===== src/rtl/apb_slave_mem_if.sv =====
// APB bus bundle between the bridge (master) and one memory completer (slave).
interface apb_slave_mem_if #(
    parameter int ADDR_WIDTH = 8,
    parameter int DATA_WIDTH = 8
);
    logic                  psel;
    logic                  penable;
    logic                  pwrite;
    logic [ADDR_WIDTH-1:0] paddr;
    logic [DATA_WIDTH-1:0] pwdata;
    logic [DATA_WIDTH-1:0] prdata;
    logic                  pready;
    logic                  pslverr;

    modport master (
        output psel, penable, pwrite, paddr, pwdata,
        input  prdata, pready, pslverr
    );

    modport slave (
        input  psel, penable, pwrite, paddr, pwdata,
        output prdata, pready, pslverr
    );
endinterface


===== src/rtl/apb_slave_mem.sv =====
// APB completer backed by a DEPTH-entry memory with programmable wait states
// and an error response for out-of-range local indices.
module apb_slave_mem #(
    parameter int ADDR_WIDTH  = 8,
    parameter int DATA_WIDTH  = 8,
    parameter int DEPTH       = 64,
    parameter int WAIT_CYCLES = 0
) (
    input  logic           pclk,
    input  logic           presetn,
    apb_slave_mem_if.slave apb
);
    localparam int          IDX_W   = ADDR_WIDTH - 1;
    localparam logic [31:0] DEPTH_U = DEPTH;

    localparam logic [1:0] IDLE   = 2'd0;
    localparam logic [1:0] SETUP  = 2'd1;
    localparam logic [1:0] ACCESS = 2'd2;

    typedef struct packed {
        logic                  write;
        logic [IDX_W-1:0]      idx;
        logic [DATA_WIDTH-1:0] wdata;
    } req_t;

    logic [1:0]            state_q, state_d, phase;
    logic [3:0]            cnt_q, cnt_d;
    req_t                  req_q, req_d;
    logic                  pready_q, pready_d;
    logic                  pslverr_q, pslverr_d;
    logic [DATA_WIDTH-1:0] prdata_q, prdata_d;
    logic [DATA_WIDTH-1:0] mem_q [DEPTH];

    logic                  set_ready, wr_en;
    logic                  cur_write, cur_err;
    logic [IDX_W-1:0]      cur_idx;
    logic [31:0]           cur_idx_ext, wr_idx_ext;
    logic [DATA_WIDTH-1:0] rd_data;

    // paddr MSB selects between instances upstream; nothing to decode here.
    logic unused_sel;
    assign unused_sel = apb.paddr[ADDR_WIDTH-1];

    // The APB setup cycle is recognised combinationally so that SETUP work
    // lands on the edge ending it; only IDLE and ACCESS are ever registered.
    always_comb begin
        if (state_q == ACCESS)
            phase = ACCESS;
        else if (apb.psel && !apb.penable)
            phase = SETUP;
        else
            phase = IDLE;
    end

    // A zero-wait read must fetch from the live bus address, not the capture.
    assign cur_idx     = (phase == SETUP) ? apb.paddr[IDX_W-1:0] : req_q.idx;
    assign cur_write   = (phase == SETUP) ? apb.pwrite : req_q.write;
    assign cur_idx_ext = 32'(cur_idx);
    assign cur_err     = (cur_idx_ext >= DEPTH_U);
    assign wr_idx_ext  = 32'(req_q.idx);

    // Out-of-range indices match no entry, so a read returns zero.
    always_comb begin
        rd_data = '0;
        for (int i = 0; i < DEPTH; i++)
            if (cur_idx_ext == 32'(i)) rd_data = mem_q[i];
    end

    always_comb begin
        state_d   = state_q;
        cnt_d     = cnt_q;
        req_d     = req_q;
        pready_d  = 1'b0;
        pslverr_d = 1'b0;
        prdata_d  = prdata_q;
        set_ready = 1'b0;
        wr_en     = 1'b0;

        case (phase)
            SETUP: begin
                req_d.write = apb.pwrite;
                req_d.idx   = apb.paddr[IDX_W-1:0];
                req_d.wdata = apb.pwdata;
                cnt_d       = 4'(WAIT_CYCLES);
                state_d     = ACCESS;
                set_ready   = (WAIT_CYCLES == 0);
            end
            ACCESS: begin
                if (!(apb.psel && apb.penable)) begin
                    state_d = IDLE;
                    cnt_d   = '0;
                end else if (pready_q) begin
                    wr_en   = req_q.write && !cur_err;
                    state_d = IDLE;
                end else if (cnt_q > 4'd1) begin
                    cnt_d = cnt_q - 4'd1;
                end else begin
                    cnt_d     = '0;
                    set_ready = 1'b1;
                end
            end
            default: ;
        endcase

        if (set_ready) begin
            pready_d  = 1'b1;
            pslverr_d = cur_err;
            if (!cur_write) prdata_d = rd_data;
        end
    end

    always_ff @(posedge pclk or negedge presetn) begin
        if (!presetn) begin
            state_q   <= IDLE;
            cnt_q     <= '0;
            req_q     <= '0;
            pready_q  <= 1'b0;
            pslverr_q <= 1'b0;
            prdata_q  <= '0;
        end else begin
            state_q   <= state_d;
            cnt_q     <= cnt_d;
            req_q     <= req_d;
            pready_q  <= pready_d;
            pslverr_q <= pslverr_d;
            prdata_q  <= prdata_d;
        end
    end

    always_ff @(posedge pclk or negedge presetn) begin
        if (!presetn) begin
            for (int i = 0; i < DEPTH; i++) mem_q[i] <= '0;
        end else begin
            for (int i = 0; i < DEPTH; i++)
                if (wr_en && wr_idx_ext == 32'(i)) mem_q[i] <= req_q.wdata;
        end
    end

    assign apb.pready  = pready_q;
    assign apb.pslverr = pslverr_q;
    assign apb.prdata  = prdata_q;
endmodule


===== src/flat_wrapper.sv =====
// flat-port wrapper written by rule: the top's interface ports become plain ports
module apb_slave_mem_flat 
#(
    parameter int ADDR_WIDTH  = 8,
    parameter int DATA_WIDTH  = 8,
    parameter int DEPTH       = 64,
    parameter int WAIT_CYCLES = 0
)
  (pclk, presetn, apb_psel, apb_penable, apb_pwrite, apb_paddr, apb_pwdata, apb_prdata, apb_pready, apb_pslverr);
  apb_slave_mem_if #(.ADDR_WIDTH(ADDR_WIDTH), .DATA_WIDTH(DATA_WIDTH)) apb_i ();
  input  logic pclk;
  input  logic presetn;
  input wire logic [$bits(apb_i.psel)-1:0] apb_psel;
  input wire logic [$bits(apb_i.penable)-1:0] apb_penable;
  input wire logic [$bits(apb_i.pwrite)-1:0] apb_pwrite;
  input wire logic [$bits(apb_i.paddr)-1:0] apb_paddr;
  input wire logic [$bits(apb_i.pwdata)-1:0] apb_pwdata;
  output wire logic [$bits(apb_i.prdata)-1:0] apb_prdata;
  output wire logic [$bits(apb_i.pready)-1:0] apb_pready;
  output wire logic [$bits(apb_i.pslverr)-1:0] apb_pslverr;
  assign apb_i.psel = apb_psel;
  assign apb_i.penable = apb_penable;
  assign apb_i.pwrite = apb_pwrite;
  assign apb_i.paddr = apb_paddr;
  assign apb_i.pwdata = apb_pwdata;
  assign apb_prdata = apb_i.prdata;
  assign apb_pready = apb_i.pready;
  assign apb_pslverr = apb_i.pslverr;
  apb_slave_mem #(.ADDR_WIDTH(ADDR_WIDTH), .DATA_WIDTH(DATA_WIDTH), .DEPTH(DEPTH), .WAIT_CYCLES(WAIT_CYCLES)) u_core (.pclk(pclk), .presetn(presetn), .apb(apb_i));
endmodule

===== config.mk =====
export PLATFORM = asap7
export DESIGN_NAME = apb_slave_mem_flat
export DESIGN_NICKNAME = d
export VERILOG_FILES = /design/src/rtl/apb_slave_mem_if.sv /design/src/rtl/apb_slave_mem.sv /design/src/flat_wrapper.sv
export SDC_FILE = /design/constraint.sdc
export NUM_CORES = 1
export LEC_CHECK = 0
export ABC_AREA = 1
export BUFFER_PORTS_ARGS = -buffer_cell BUFx2_ASAP7_75t_R
export CAP_MARGIN = 20
export CELL_PAD_IN_SITES_DETAIL_PLACEMENT = 0
export CELL_PAD_IN_SITES_GLOBAL_PLACEMENT = 1
export CORE_ASPECT_RATIO = 1.4
export CORE_MARGIN = 3
export CORE_UTILIZATION = 51
export CORNER = WC
export CTS_CLUSTER_DIAMETER = 25
export DETAILED_ROUTE_END_ITERATION = 10
export GPL_ROUTABILITY_DRIVEN = 0
export GPL_TIMING_DRIVEN = 0
export PLACE_DENSITY = 0.87
export SLEW_MARGIN = 20
export SYNTH_ARGS = -nofsm -noshare
export SYNTH_HDL_FRONTEND = slang
export SYNTH_SLANG_ARGS = --single-unit
export TNS_END_PERCENT = 50

===== constraint.sdc =====
# times in ps, capacitances in fF
create_clock -name pclk -period 1180 [get_ports pclk]
set_input_delay 354 -clock pclk [delete_from_list [all_inputs] [get_ports pclk]]
set_output_delay 354 -clock pclk [all_outputs]
set_load 2 [all_outputs]

# ---- After elaboration in Yosys (flattened, before gate mapping)
# Index checks and enable logic that the tools add are counted.
dict set report totals {
  output_inout_bits 10
  ff_bits 544
}
dict set report classes {
  n_lt_le_gt_ge 2
  eq_ne 131
  muxes 84
  addsub 1
  n_reduce_logical 75
  n_bitwise 1
}
# operator n
set ops {}
lappend ops {{$mux 8} 64}
lappend ops {{$eq 7x6->1 const B} 64}
lappend ops {{$eq 7x5->1 const B} 32}
lappend ops {{$eq 7x4->1 const B} 16}
lappend ops {{$logic_and 1x1->1} 67}
lappend ops {{$logic_not 32->1} 2}
lappend ops {{$eq 7x3->1 const B} 8}
lappend ops {{$eq 7x2->1 const B} 4}
lappend ops {{$eq 7x1->1 const B} 2}
lappend ops {{$mux 4} 3}
lappend ops {{$mux 1} 10}
lappend ops {{$pmux 4 s2} 1}
lappend ops {{$ge 7x7->1 const B} 1}
lappend ops {{$mux 7} 1}
lappend ops {{$mux 2} 3}
lappend ops {{$reduce_and 2->1} 3}
lappend ops {{$eq 2x2->1 const B} 2}
lappend ops {{$gt 4x1->1 const B} 1}
lappend ops {{$pmux 2 s2} 1}
lappend ops {{$sub 4x1->4 const B} 1}
lappend ops {{$ne 3x2->1 const B} 1}
lappend ops {{$ne 3x3->1 const B} 1}
lappend ops {{$eq 2x1->1 const B} 1}
lappend ops {{$logic_not 1->1} 2}
lappend ops {{other kinds (3)} 3}

# ---- Depth between registers and ports, before layout
# Gate-level depths: netlist of the first run.
dict set report depth {
  depth_word 71
  depth_mapped 21
  depth_no_buf 19
}

# ---- Worst setup path after synthesis of the first run
# OpenSTA, ideal clock, no wires.
dict set report synth_timing {
  path_type {input port to flip-flop}
  start {input port apb_psel}
  end {register u_core.prdata_q[7], in the netlist u_core.apb.prdata[7]}
  required_time_ps 1143.1
  path_stages 21
  n_path_buf 3
  path_slack_ps 225.1
  arrival_time_ps 918.0
  path_cell_list {INVx2 -> NOR2x2 -> NAND2x2 -> BUFx6f -> OAI21x1 -> NAND2x2 -> NOR2x1 -> BUFx6f -> BUFx3 -> NAND3x1 -> NAND2x1 -> NOR2x1 -> NAND3x1 -> NOR2x1 -> AOI21x1 -> OAI21x1 -> AOI21x1 -> NOR3x1 -> OAI21x1 -> OAI21x1 -> AOI21x1}
}
dict set report synth_via {
  elab_chain_len 70
  elab_cells_between_ends 140
}
# item line_no
set synth_rtl {}
lappend synth_rtl {{start, declared} flat_wrapper.sv:13} ;# input wire logic [$bits(apb_i.psel)-1:0] apb_psel;
lappend synth_rtl {{$logic_and 1x1->1} apb_slave_mem.sv:49} ;# else if (apb.psel && !apb.penable)
lappend synth_rtl {{$mux 1} apb_slave_mem.sv:49}
lappend synth_rtl {{$mux 2} apb_slave_mem.sv:47} ;# if (state_q == ACCESS)
lappend synth_rtl {{$eq 2x1->1} {apb_slave_mem.sv:56, apb_slave_mem.sv:57, apb_slave_mem.sv:79}}
lappend synth_rtl {{$mux 7} apb_slave_mem.sv:56} ;# assign cur_idx = (phase == SETUP) ? apb.paddr[IDX_W-1:0] : req_q.idx;
lappend synth_rtl {{$logic_not 32->1} apb_slave_mem.sv:66} ;# if (cur_idx_ext == 32'(i)) rd_data = mem_q[i];
lappend synth_rtl {{$mux 8 (64 in series)} apb_slave_mem.sv:66}
lappend synth_rtl {{end signal, assigned} apb_slave_mem.sv:126} ;# prdata_q <= prdata_d;
lappend synth_rtl {{end, declared} apb_slave_mem.sv:31} ;# logic [DATA_WIDTH-1:0] prdata_q, prdata_d;
# Several ways; a longest one is shown, not always the timed one.
# A chain may end at the register's enable or synchronous reset.

# ---- Worst setup path in the final report of the first run
dict set report layout_timing {
  start {input port apb_penable}
  end {register u_core.prdata_q[5], in the netlist u_core.apb.prdata[5]}
}
dict set report layout_via {
  elab_chain_len 71
  elab_cells_between_ends 141
}
# item line_no
set layout_rtl {}
lappend layout_rtl {{start, declared} flat_wrapper.sv:14} ;# input wire logic [$bits(apb_i.penable)-1:0] apb_penable;
lappend layout_rtl {{$logic_not 1->1} apb_slave_mem.sv:49}
lappend layout_rtl {{$logic_and 1x1->1} apb_slave_mem.sv:49}
lappend layout_rtl {{$mux 1} apb_slave_mem.sv:49}
lappend layout_rtl {{$mux 2} apb_slave_mem.sv:47}
lappend layout_rtl {{$eq 2x1->1} {apb_slave_mem.sv:56, apb_slave_mem.sv:57, apb_slave_mem.sv:79}}
lappend layout_rtl {{$mux 7} apb_slave_mem.sv:56}
lappend layout_rtl {{$logic_not 32->1} apb_slave_mem.sv:66}
lappend layout_rtl {{$mux 8 (64 in series)} apb_slave_mem.sv:66}
# Several ways; a longest one is shown, not always the timed one.

==> results of run 1 <==
## sequential cells by signal, summed over array words and instances (netlist names)
name                count
u_core.apb.pready       1
u_core.state_q          1
u_core.apb.pslverr      1
u_core.req_q           16
u_core.mem_q          512
u_core.apb.prdata       8
u_core.cnt_q            4
## per-layer routing
metal,share of wire (%),track usage (%),vias to the layer above
M6,0.066,0.0200,2
M3,51,28.6,2966
M2,28,25.8,18200
M7,0.12,0.131,-
M4,13,3.35,359
M5,6.6,5.32,10
M1,-,-,10500
## critical path: cells and delay by family
family | cells | cell delay [ps]
compound gates | 7 | 201
buf+inv | 4 | 189
simple gates | 10 | 500
## worst max path at each step
stage / to / slack [ps] / cells after the start
after floorplan: u_core.apb.prdata[7] / 225 / 21
after global placement: u_core.mem_q[480] / -980 / 1
after detailed placement: u_core.apb.prdata[5] / -48 / 21
after CTS: u_core.apb.prdata[5] / 104 / 21
after global routing: u_core.apb.prdata[5] / 71 / 21
final: u_core.apb.prdata[5] / 54 / 21
## power breakdown
group          internal (mW)  switching (mW)
sequential             0.299         0.00394
clock                  0.149           0.155
combinational         0.0401           0.126
## layout by cell type (no fill, tap or decap), drive strengths merged, types with 24 or more instances in the layout
cell / instances
INV: 442
TIEHI: 543
AND2: 56
AO21: 421
AND3: 200
NOR3: 24
OR4: 32
OAI21: 42
BUF: 232
NAND2: 353
OA21: 141
NOR2: 456
AOI22: 32
AO32: 27
DFFASRHQN: 543
NAND3: 26
## cells by family after synthesis
kind of cell / after synthesis / synth area share (%)
AND/OR/NAND/NOR: 1178 / 26.1
other: 1 / 0.0104
XOR/XNOR: 2 / 0.0759
flip-flops: 543 / 48.7
buffers and inverters: 581 / 7.27
AO/OA/AOI/OAI: 740 / 17.8
## cell type report
cell class | count | area, sq um
sequential | 543 | 206
clock buffer | 36 | 10.1
tap | 250 | 7.29
multi-input combinational | 1920 | 186
clock inverter | 17 | 1.50
timing repair buffer | 40 | 6.91
fill | 4590 | 348
buffer | 156 | 11.8
inverter | 425 | 18.9
tie | 543 | 23.8
==> impl_metrics.tcl, run 1 <==
set metrics [dict create \
    die_y_microns 40.1 \
    path_max_fanout 10 \
    antenna_left 0 \
    yosysMostFrequentCell "DFFASRHQNx1" \
    dp_slack_ps -47.5 \
    die_w_microns 30.3 \
    synthArstFlopShare_pct 100 \
    cts_made_buffers 29 \
    worst_path_max_delay_cell "NAND2x1" \
    insertedDiodeCount 0 \
    drtPass1Iterations 4 \
    num_vias 32100 \
    grt_usage_pct 13.0 \
    synthTopCellsByCount "543 x DFFASRHQNx1, 435 x NOR2x1, 421 x AO21x1" \
    slew_headroom_pct 25.5 \
    r2r-end "u_core.apb.prdata[5]" \
    place.detailed.instances 3877 \
    crit_type "input port to register" \
    htree_levels 1 \
    cts_setup_buffers 0 \
    p_leak_nw 5070 \
    nets 3679 \
    syn_area_sq_um 422 \
    worst_slack_ps 53.7 \
    cellPowerDensity_nw_per_um2 1650 \
    clk_pin_slew_worst_paths_ps 25 \
    cts.sinks 543 \
    crit_arrival_ps 1260 \
    fin_crit_sh_pct 95.5 \
    final_util_pct 57.6 \
    die_area_sq_um 1210 \
    ir_worst_vdd_mv 1.18 \
    grt_max_degree 59 \
    grt_pass1_vias 26500 \
    slowest_delay_ps 107 \
    hp-start "u_core.cnt_q[3]" \
    ys_types 36 \
    seq_area_frac_synth_pct 48.7 \
    syn2layout_area_growth_pct 11.7 \
    cts-root-buf "BUFx8" \
    setup_viol 0 \
    clk_latency_ps 155 \
    drive_gt1_share_pct 14.3 \
    grt.overflow.total 0 \
    hold_violations 0 \
    core_sq_um 820 \
    path_cells "BUFx2 > INVx2 > NAND2x2 > BUFx6f > OAI21x1 > OAI21x1 > NAND2x2 > NOR2x1 > NAND2x1 > INVx1 > NAND2x1 > AND4x1 > NAND2x1 > NOR2x1 > NAND2x1 > OAI21x1 > AOI21x1 > OAI21x1 > NAND2x1 > OAI21x1 > AOI21x1" \
    startpoint_type "input port" \
    hold_ws_ps 81.8 \
    status "finished clean" \
    synthTopCellsByArea "DFFASRHQNx1 49%, NOR2x1 9.0%, AO21x1 8.7%" \
    synth_area_leader_cell "DFFASRHQNx1" \
    grt_pass1_wl_mm 18.7 \
    r2r_cells 18 \
    m4_length_mm 1.84 \
    crit_required_ps 1314 \
    hold_path_class "register to register" \
    worstSetupStartpoint "apb_penable" \
    rsz0062_at_grt "false" \
    drc 0 \
    slew_violations 0 \
    synthFlopType "DFFASRHQNx1" \
    critPathCaptureType "register" \
    synth_top_area_share_pct 48.7 \
    rows 125 \
    wl_m2_mm 3.87 \
    tightest_slew_ps 238 \
    wl_per_cell_microns 3.49 \
    vias_per_cell 8.17 \
    r2r_slack_ps 200 \
    wl_mm 13.7 \
    initial_core_util_pct 51.5 \
    worstReg2RegStart "u_core.state_q[1]" \
    fmax_mhz 888 \
    drv_cap 0 \
    synth.avg_cell_area_sq_um 0.139 \
    clock_path_buffers 3 \
    worstHoldPathCells 1 \
    finalSetupTns_ps 0 \
    ys_ff_latch 543 \
    dp_hpwl_mm 10.6 \
    yosys_warnings 1 \
    dpl_cell_area_sq_um 460 \
    p_total_mw 0.778 \
    drt_iter0_markers 784 \
    stdcell_area_sq_um 472 \
    hold_end "u_core.cnt_q[3]" \
    io_buffer_count 29 \
    wl_m3_mm 7.05 \
    fin_skew_ps 17.3 \
    final.min_clock_period_ps 1126 \
    cts_tree "done" \
    top_level_ports 31 \
    cts_hold_buf 0 \
    synthCells 3045 \
    cts_resized 0 \
    stdcell_count 3930 \
]
(Power assumes the default switching activity.)
==> inputs of run 2 (changes only) <==
--- a/config.mk
+++ b/config.mk
@@ -19,6 +19,7 @@
 export GPL_ROUTABILITY_DRIVEN = 0
 export GPL_TIMING_DRIVEN = 0
 export PLACE_DENSITY = 0.87
+export RECOVER_POWER = 25
 export SLEW_MARGIN = 20
 export SYNTH_ARGS = -nofsm -noshare
 export SYNTH_HDL_FRONTEND = slang
==> run 2 against run 1 <==
Compared with the run above:
- sequential cell count stayed put
- critical endpoint unchanged
- register-to-register slack better by 7 ps
- die area stayed put
- first-iteration DRC count is 4.1% lower
- sequential share of layout area is 0.21 points higher
- clock skew is 0.14 ps lower
- count of clock-buffer cells in the layout stayed put
- critical path depth stayed put
- the run now ends with slew limit unresolved
- combinational power hardly changed
- routed wire length hardly changed
- via count is 0.20% lower
==> impl_metrics.tcl, run 2 (same netlist as run 1, synthesis figures left out) <==
set metrics [dict create \
    status "finished with violations" \
    violations "slew limit" \
    cts.sinks 543 \
    ir_worst_vdd_mv 1.18 \
    top_level_ports 31 \
    fin_skew_ps 17.2 \
    r2r_cells 18 \
    worstHoldPathCells 1 \
    syn2layout_area_growth_pct 11.2 \
    slew_headroom_pct -25.2 \
    stdcell_area_sq_um 470 \
    critPathCaptureType "register" \
    cts-root-buf "BUFx8" \
    core_sq_um 820 \
    wl_m2_mm 3.87 \
    crit_type "input port to register" \
    fill_cells 4604 \
    regArea_sq_um 206 \
    wl_mm 13.7 \
    drt_iter0_markers 752 \
    die_w_microns 30.3 \
    worstReg2RegStart "u_core.state_q[1]" \
    setup_viol 0 \
    die_area_sq_um 1210 \
    htree_levels 1 \
    insertedDiodeCount 0 \
    cts_hold_buf 0 \
    worstSetupStartpoint "apb_psel" \
    final.min_clock_period_ps 1131 \
    p_total_mw 0.777 \
    nets 3679 \
    cts_tree "done" \
    rsz0062_at_grt "false" \
    initial_core_util_pct 51.5 \
    num_vias 32000 \
    drv_cap 0 \
    startpoint_type "input port" \
    crit_arrival_ps 1266 \
    rows 125 \
    clock_path_buffers 3 \
    grt_usage_pct 13.0 \
    drive_gt1_share_pct 14.3 \
    antenna_left 0 \
    grt.overflow.total 0 \
    dpl_cell_area_sq_um 460 \
    m4_length_mm 1.84 \
    wl_m3_mm 7.07 \
    io_buffer_count 29 \
    drtPass1Iterations 4 \
    wl_per_cell_microns 3.49 \
    stdcell_count 3930 \
    cts_resized 0 \
    slew_violations 319 \
    hold_path_class "register to register" \
    hp-start "u_core.cnt_q[3]" \
    cellPowerDensity_nw_per_um2 1650 \
    die_y_microns 40.1 \
    cts_setup_buffers 0 \
    hold_violations 0 \
    crit_required_ps 1314 \
    grt_pass1_wl_mm 18.7 \
    grt_max_degree 59 \
    multi_input_area_sq_um 186 \
    vias_per_cell 8.15 \
    fin_crit_sh_pct 95.9 \
    drc 0 \
    fmax_mhz 884 \
    cts_made_buffers 29 \
    grt_pass1_vias 26500 \
    layout_common_cells "543 x DFFASRHQNx1, 543 x TIEHIx1, 435 x NOR2x1, 421 x AO21x1, 405 x INVx1" \
    clk_pin_slew_worst_paths_ps 25 \
    path_max_fanout 10 \
    hold_ws_ps 81.8 \
    dp_hpwl_mm 10.6 \
    place.detailed.instances 3877 \
    largest_register "u_core.mem_q" \
    clk_latency_ps 156 \
    p_leak_nw 5010 \
    largest_reg_flops 512 \
    tightest_slew_ps 401 \
]
[run 2: per-layer routing]
| metal | vias to the layer above | GRT usage, % | part of all wire [%] |
|---|---|---|---|
| M7 | - | 0.131 | 0.13 |
| M6 | 4 | 0.0200 | 0.073 |
| M5 | 10 | 5.32 | 6.5 |
| M4 | 374 | 3.35 | 13 |
| M3 | 2931 | 28.6 | 52 |
| M2 | 18200 | 25.8 | 28 |
| M1 | 10500 | - | - |
[run 2: layout make-up]
class	instances	area share, %
clock inverter	17	0.320
clock buffer	36	2.16
tie	543	5.06
tap	250	1.55
timing repair buffer	40	0.990
multi-input combinational	1920	39.6
sequential	543	43.8
inverter	425	4.02
buffer	156	2.52
[run 2: path summary, 6_finish.rpt]
kind / end / slack (ps)
worst min register to register: u_core.cnt_q[3] / 82
min in group asynchronous: u_core.mem_q[0] / 311
worst max register to register: u_core.apb.prdata[5] / 206
max in group asynchronous: u_core.mem_q[451] / 76
worst max-delay path: u_core.apb.prdata[5] / 49
worst min-delay path: u_core.cnt_q[3] / 82
[run 2: report_power, final]
group          switching [mW]  internal (mW)  leakage, nW  total, mW
logic                   0.126         0.0384         3510      0.168
clock network           0.156          0.149          243      0.305
registers             0.00394          0.299         1260      0.304
[run 2: worst max-delay path, cell delays in order]
cell	delay (ps)
BUFx2	31
INVx1	29
NOR2x2	27
NAND2x2	26
BUFx6f	43
OAI21x1	48
NAND2x2	44
NOR2x1	92
NAND2x1	105
INVx1	94
NAND2x1	65
AND4x1	62
NAND2x1	25
NOR2x1	28
NAND2x1	31
OAI21x1	34
AOI21x1	23
OAI21x1	27
NAND2x1	21
OAI21x1	24
AOI21x1	16
[run 2: through the flow]
step	utilization, %	setup WS [ps]	setup TNS [ps]
floorplan	-	225	0
global placement	55.5	-980	-494551
detailed placement	56.1	-47.5	-96.3
CTS	57.6	104	0
global route	57.3	44.9	0
finish	57.3	48.7	0
==> inputs of run 3 (changes only) <==
--- a/config.mk
+++ b/config.mk
@@ -7,7 +7,6 @@
 export LEC_CHECK = 0
 export ABC_AREA = 1
 export BUFFER_PORTS_ARGS = -buffer_cell BUFx2_ASAP7_75t_R
-export CAP_MARGIN = 20
 export CELL_PAD_IN_SITES_DETAIL_PLACEMENT = 0
 export CELL_PAD_IN_SITES_GLOBAL_PLACEMENT = 1
 export CORE_ASPECT_RATIO = 1.4
@@ -20,6 +19,7 @@
 export GPL_TIMING_DRIVEN = 0
 export PLACE_DENSITY = 0.87
 export RECOVER_POWER = 25
+export REMOVE_ABC_BUFFERS = 1
 export SLEW_MARGIN = 20
 export SYNTH_ARGS = -nofsm -noshare
 export SYNTH_HDL_FRONTEND = slang
==> run 3 against run 2 <==
Compared with the run above:
- the run still ends with slew limit unresolved
- register-to-register slack worse by 110 ps
- clock power increased by 1%
- cell area grew 2.0%
- clock skew rose by 1.3 ps
- utilization up 1.1 points
- sequential share of layout area is 0.85 points lower
- hold slack got worse by 0.88 ps
- combinational power hardly changed
- sequential power rose by 1%
- global-route usage decreased by 1.3 points
- worst setup slack got worse by 19 ps
- critical endpoint is now u_core.apb.prdata[0]
- highest routed layer unchanged
==> impl_metrics.tcl, run 3 (same netlist as run 1, synthesis figures left out) <==
set metrics [dict create \
    multi_input_area_sq_um 186 \
    wl_mm 12.3 \
    status "finished with violations" \
    core_sq_um 820 \
    worstReg2RegStart "u_core.state_q[1]" \
    cts_hold_buf 0 \
    clock_path_buffers 3 \
    top_level_ports 31 \
    syn2layout_area_growth_pct 13.4 \
    crit_required_ps 1312 \
    rsz0062_at_grt "false" \
    startpoint_type "input port" \
    clkPwrFrac_pct 39.3 \
    regArea_sq_um 206 \
    r2r_cells 21 \
    drt_iter0_markers 844 \
    crit_arrival_ps 1282 \
    die_area_sq_um 1210 \
    cts_resized 0 \
    wl_per_cell_microns 3.13 \
    worst_slack_ps 29.6 \
    r2r-end "u_core.apb.prdata[0]" \
    largest_reg_flops 512 \
    hold_path_class "register to register" \
    grt_usage_pct 11.7 \
    path_max_fanout 12 \
    hold_violations 0 \
    drtPass1Iterations 4 \
    p_sw_share_pct 35.5 \
    critPathCaptureType "register" \
    die_w_microns 30.3 \
    clk_latency_ps 153 \
    cellPowerDensity_nw_per_um2 1640 \
    nets 3679 \
    fmax_mhz 869 \
    hold_ws_ps 80.9 \
    seqPwrFrac_pct 39.2 \
    initial_core_util_pct 51.5 \
    tightest_slew_ps 408 \
    violations "slew limit" \
    drv_cap 0 \
    num_vias 31000 \
    r2r_slack_ps 101 \
    final.min_clock_period_ps 1150 \
    worstSetupStartpoint "apb_psel" \
    cts_tree "done" \
    clk_pin_slew_worst_paths_ps 25 \
    slew_violations 303 \
    rows 125 \
    io_buffer_count 29 \
    grt_pass1_vias 25900 \
    grt.overflow.total 0 \
    ir_worst_vdd_mv 0.951 \
    cts.sinks 543 \
    stdcell_count 3929 \
    layout_common_cells "543 x DFFASRHQNx1, 543 x TIEHIx1, 435 x NOR2x1, 421 x AO21x1, 396 x INVx1" \
    crit_end "u_core.apb.prdata[0]" \
    p_switching_mw 0.279 \
    p_leak_nw 5350 \
    cts-root-buf "BUFx8" \
    drc 0 \
    p_total_mw 0.785 \
    largest_register "u_core.mem_q" \
    slew_headroom_pct -27.6 \
    grt_max_degree 57 \
    grt_pass1_wl_mm 17.2 \
    drive_gt1_share_pct 14.5 \
    antenna_left 0 \
    insertedDiodeCount 0 \
    fill_cells 4380 \
    fin_crit_sh_pct 97.5 \
    place.detailed.instances 3874 \
    setup_viol 0 \
    fin_skew_ps 18.5 \
    cts_made_buffers 29 \
    dp_hpwl_mm 9.40 \
    cts_setup_buffers 0 \
    crit_type "input port to register" \
    p_comb_share_pct 21.5 \
    die_y_microns 40.1 \
    internal-power_mw 0.501 \
    vias_per_cell 7.88 \
    htree_levels 1 \
    dp_slack_ps -131 \
    final_util_pct 58.4 \
]
run 3: cell count changes in the layout (fill, tap and decap cells not counted), moves of 2 or more:
cell | previous run | this run
BUFx10 | 2 | 8
BUFx16f | 27 | 35
BUFx6f | 4 | 33
INVx1 | 405 | 396
BUFx24 | 4 | 2
BUFx4f | 2 | 90
INVx4 | 8 | 11
INVx3 | 6 | 4
BUFx12f | 0 | 2
BUFx2 | 179 | 40
BUFx3 | 5 | 18
run 3: area by class of cell:
class,instances,area share (%)
tie cells,543,4.96
clock buffers,41,2.25
clock inverters,11,0.314
inverters,425,4.01
well taps,250,1.52
flip-flops and latches,543,43.0
repair buffers,195,5.15
multi-input cells,1921,38.8
run 3: worst min-delay path by stage:
| stage | depth (start not counted) | slack [ps] | start | endpoint |
|---|---|---|---|---|
| 4_1_cts | 1 | 82 | u_core.cnt_q[3] | u_core.cnt_q[3] |
| 5_1_grt | 1 | 83 | u_core.cnt_q[3] | u_core.cnt_q[3] |
| 2_1_floorplan | 1 | 76 | u_core.cnt_q[3] | u_core.cnt_q[3] |
| 6_report | 1 | 81 | u_core.cnt_q[3] | u_core.cnt_q[3] |
| 3_3_place_gp | 1 | 81 | u_core.cnt_q[3] | u_core.cnt_q[3] |
| 3_5_place_dp | 1 | 82 | u_core.cnt_q[3] | u_core.cnt_q[3] |
run 3: power groups by stage:
stage	Sequential (mW)	Clock, mW	Combinational [mW]
after CTS	0.308	0.307	0.168
final	0.308	0.309	0.169
after detailed placement	0.315	0	0.168
after global routing	0.308	0.319	0.174
after floorplan	0.318	0	0.0907
after global placement	0.329	0	0.133
run 3: stage by stage:
step	instance area (sq um)	TNS, ps
6_report	479	0
5_1_grt	479	0
4_1_cts	482	0
3_5_place_dp	469	-654
3_3_place_gp	444	-595516
2_1_floorplan	434	-8560
run 3: critical path: stages:
cell and delay [ps]:
BUFx2 33, INVx2 20, NOR2x2 42, NAND2x2 73, OAI21x1 67, INVx2 48
NOR2x1 38, BUFx4f 45, BUFx4f 43, BUFx6f 35, BUFx6f 32, NAND2x1 58
INVx1 57, NAND2x1 37, AND4x1 52, NAND2x1 17, NOR2x1 21, NAND2x1 25
OAI21x1 36, AND4x1 57, AOI21x1 24, OAI21x1 30, AOI21x1 18
run 3: layer usage:
layer  vias to the layer above  wire, microns  global-route usage [%]
M2                       17600           3520                    24.2
M7                           -              4                       0
M4                         266           1660                    2.52
M5                           8            601                    3.71
M6                           2              4                       0
M3                        2594           6510                    26.2
M1                       10500              -                       -
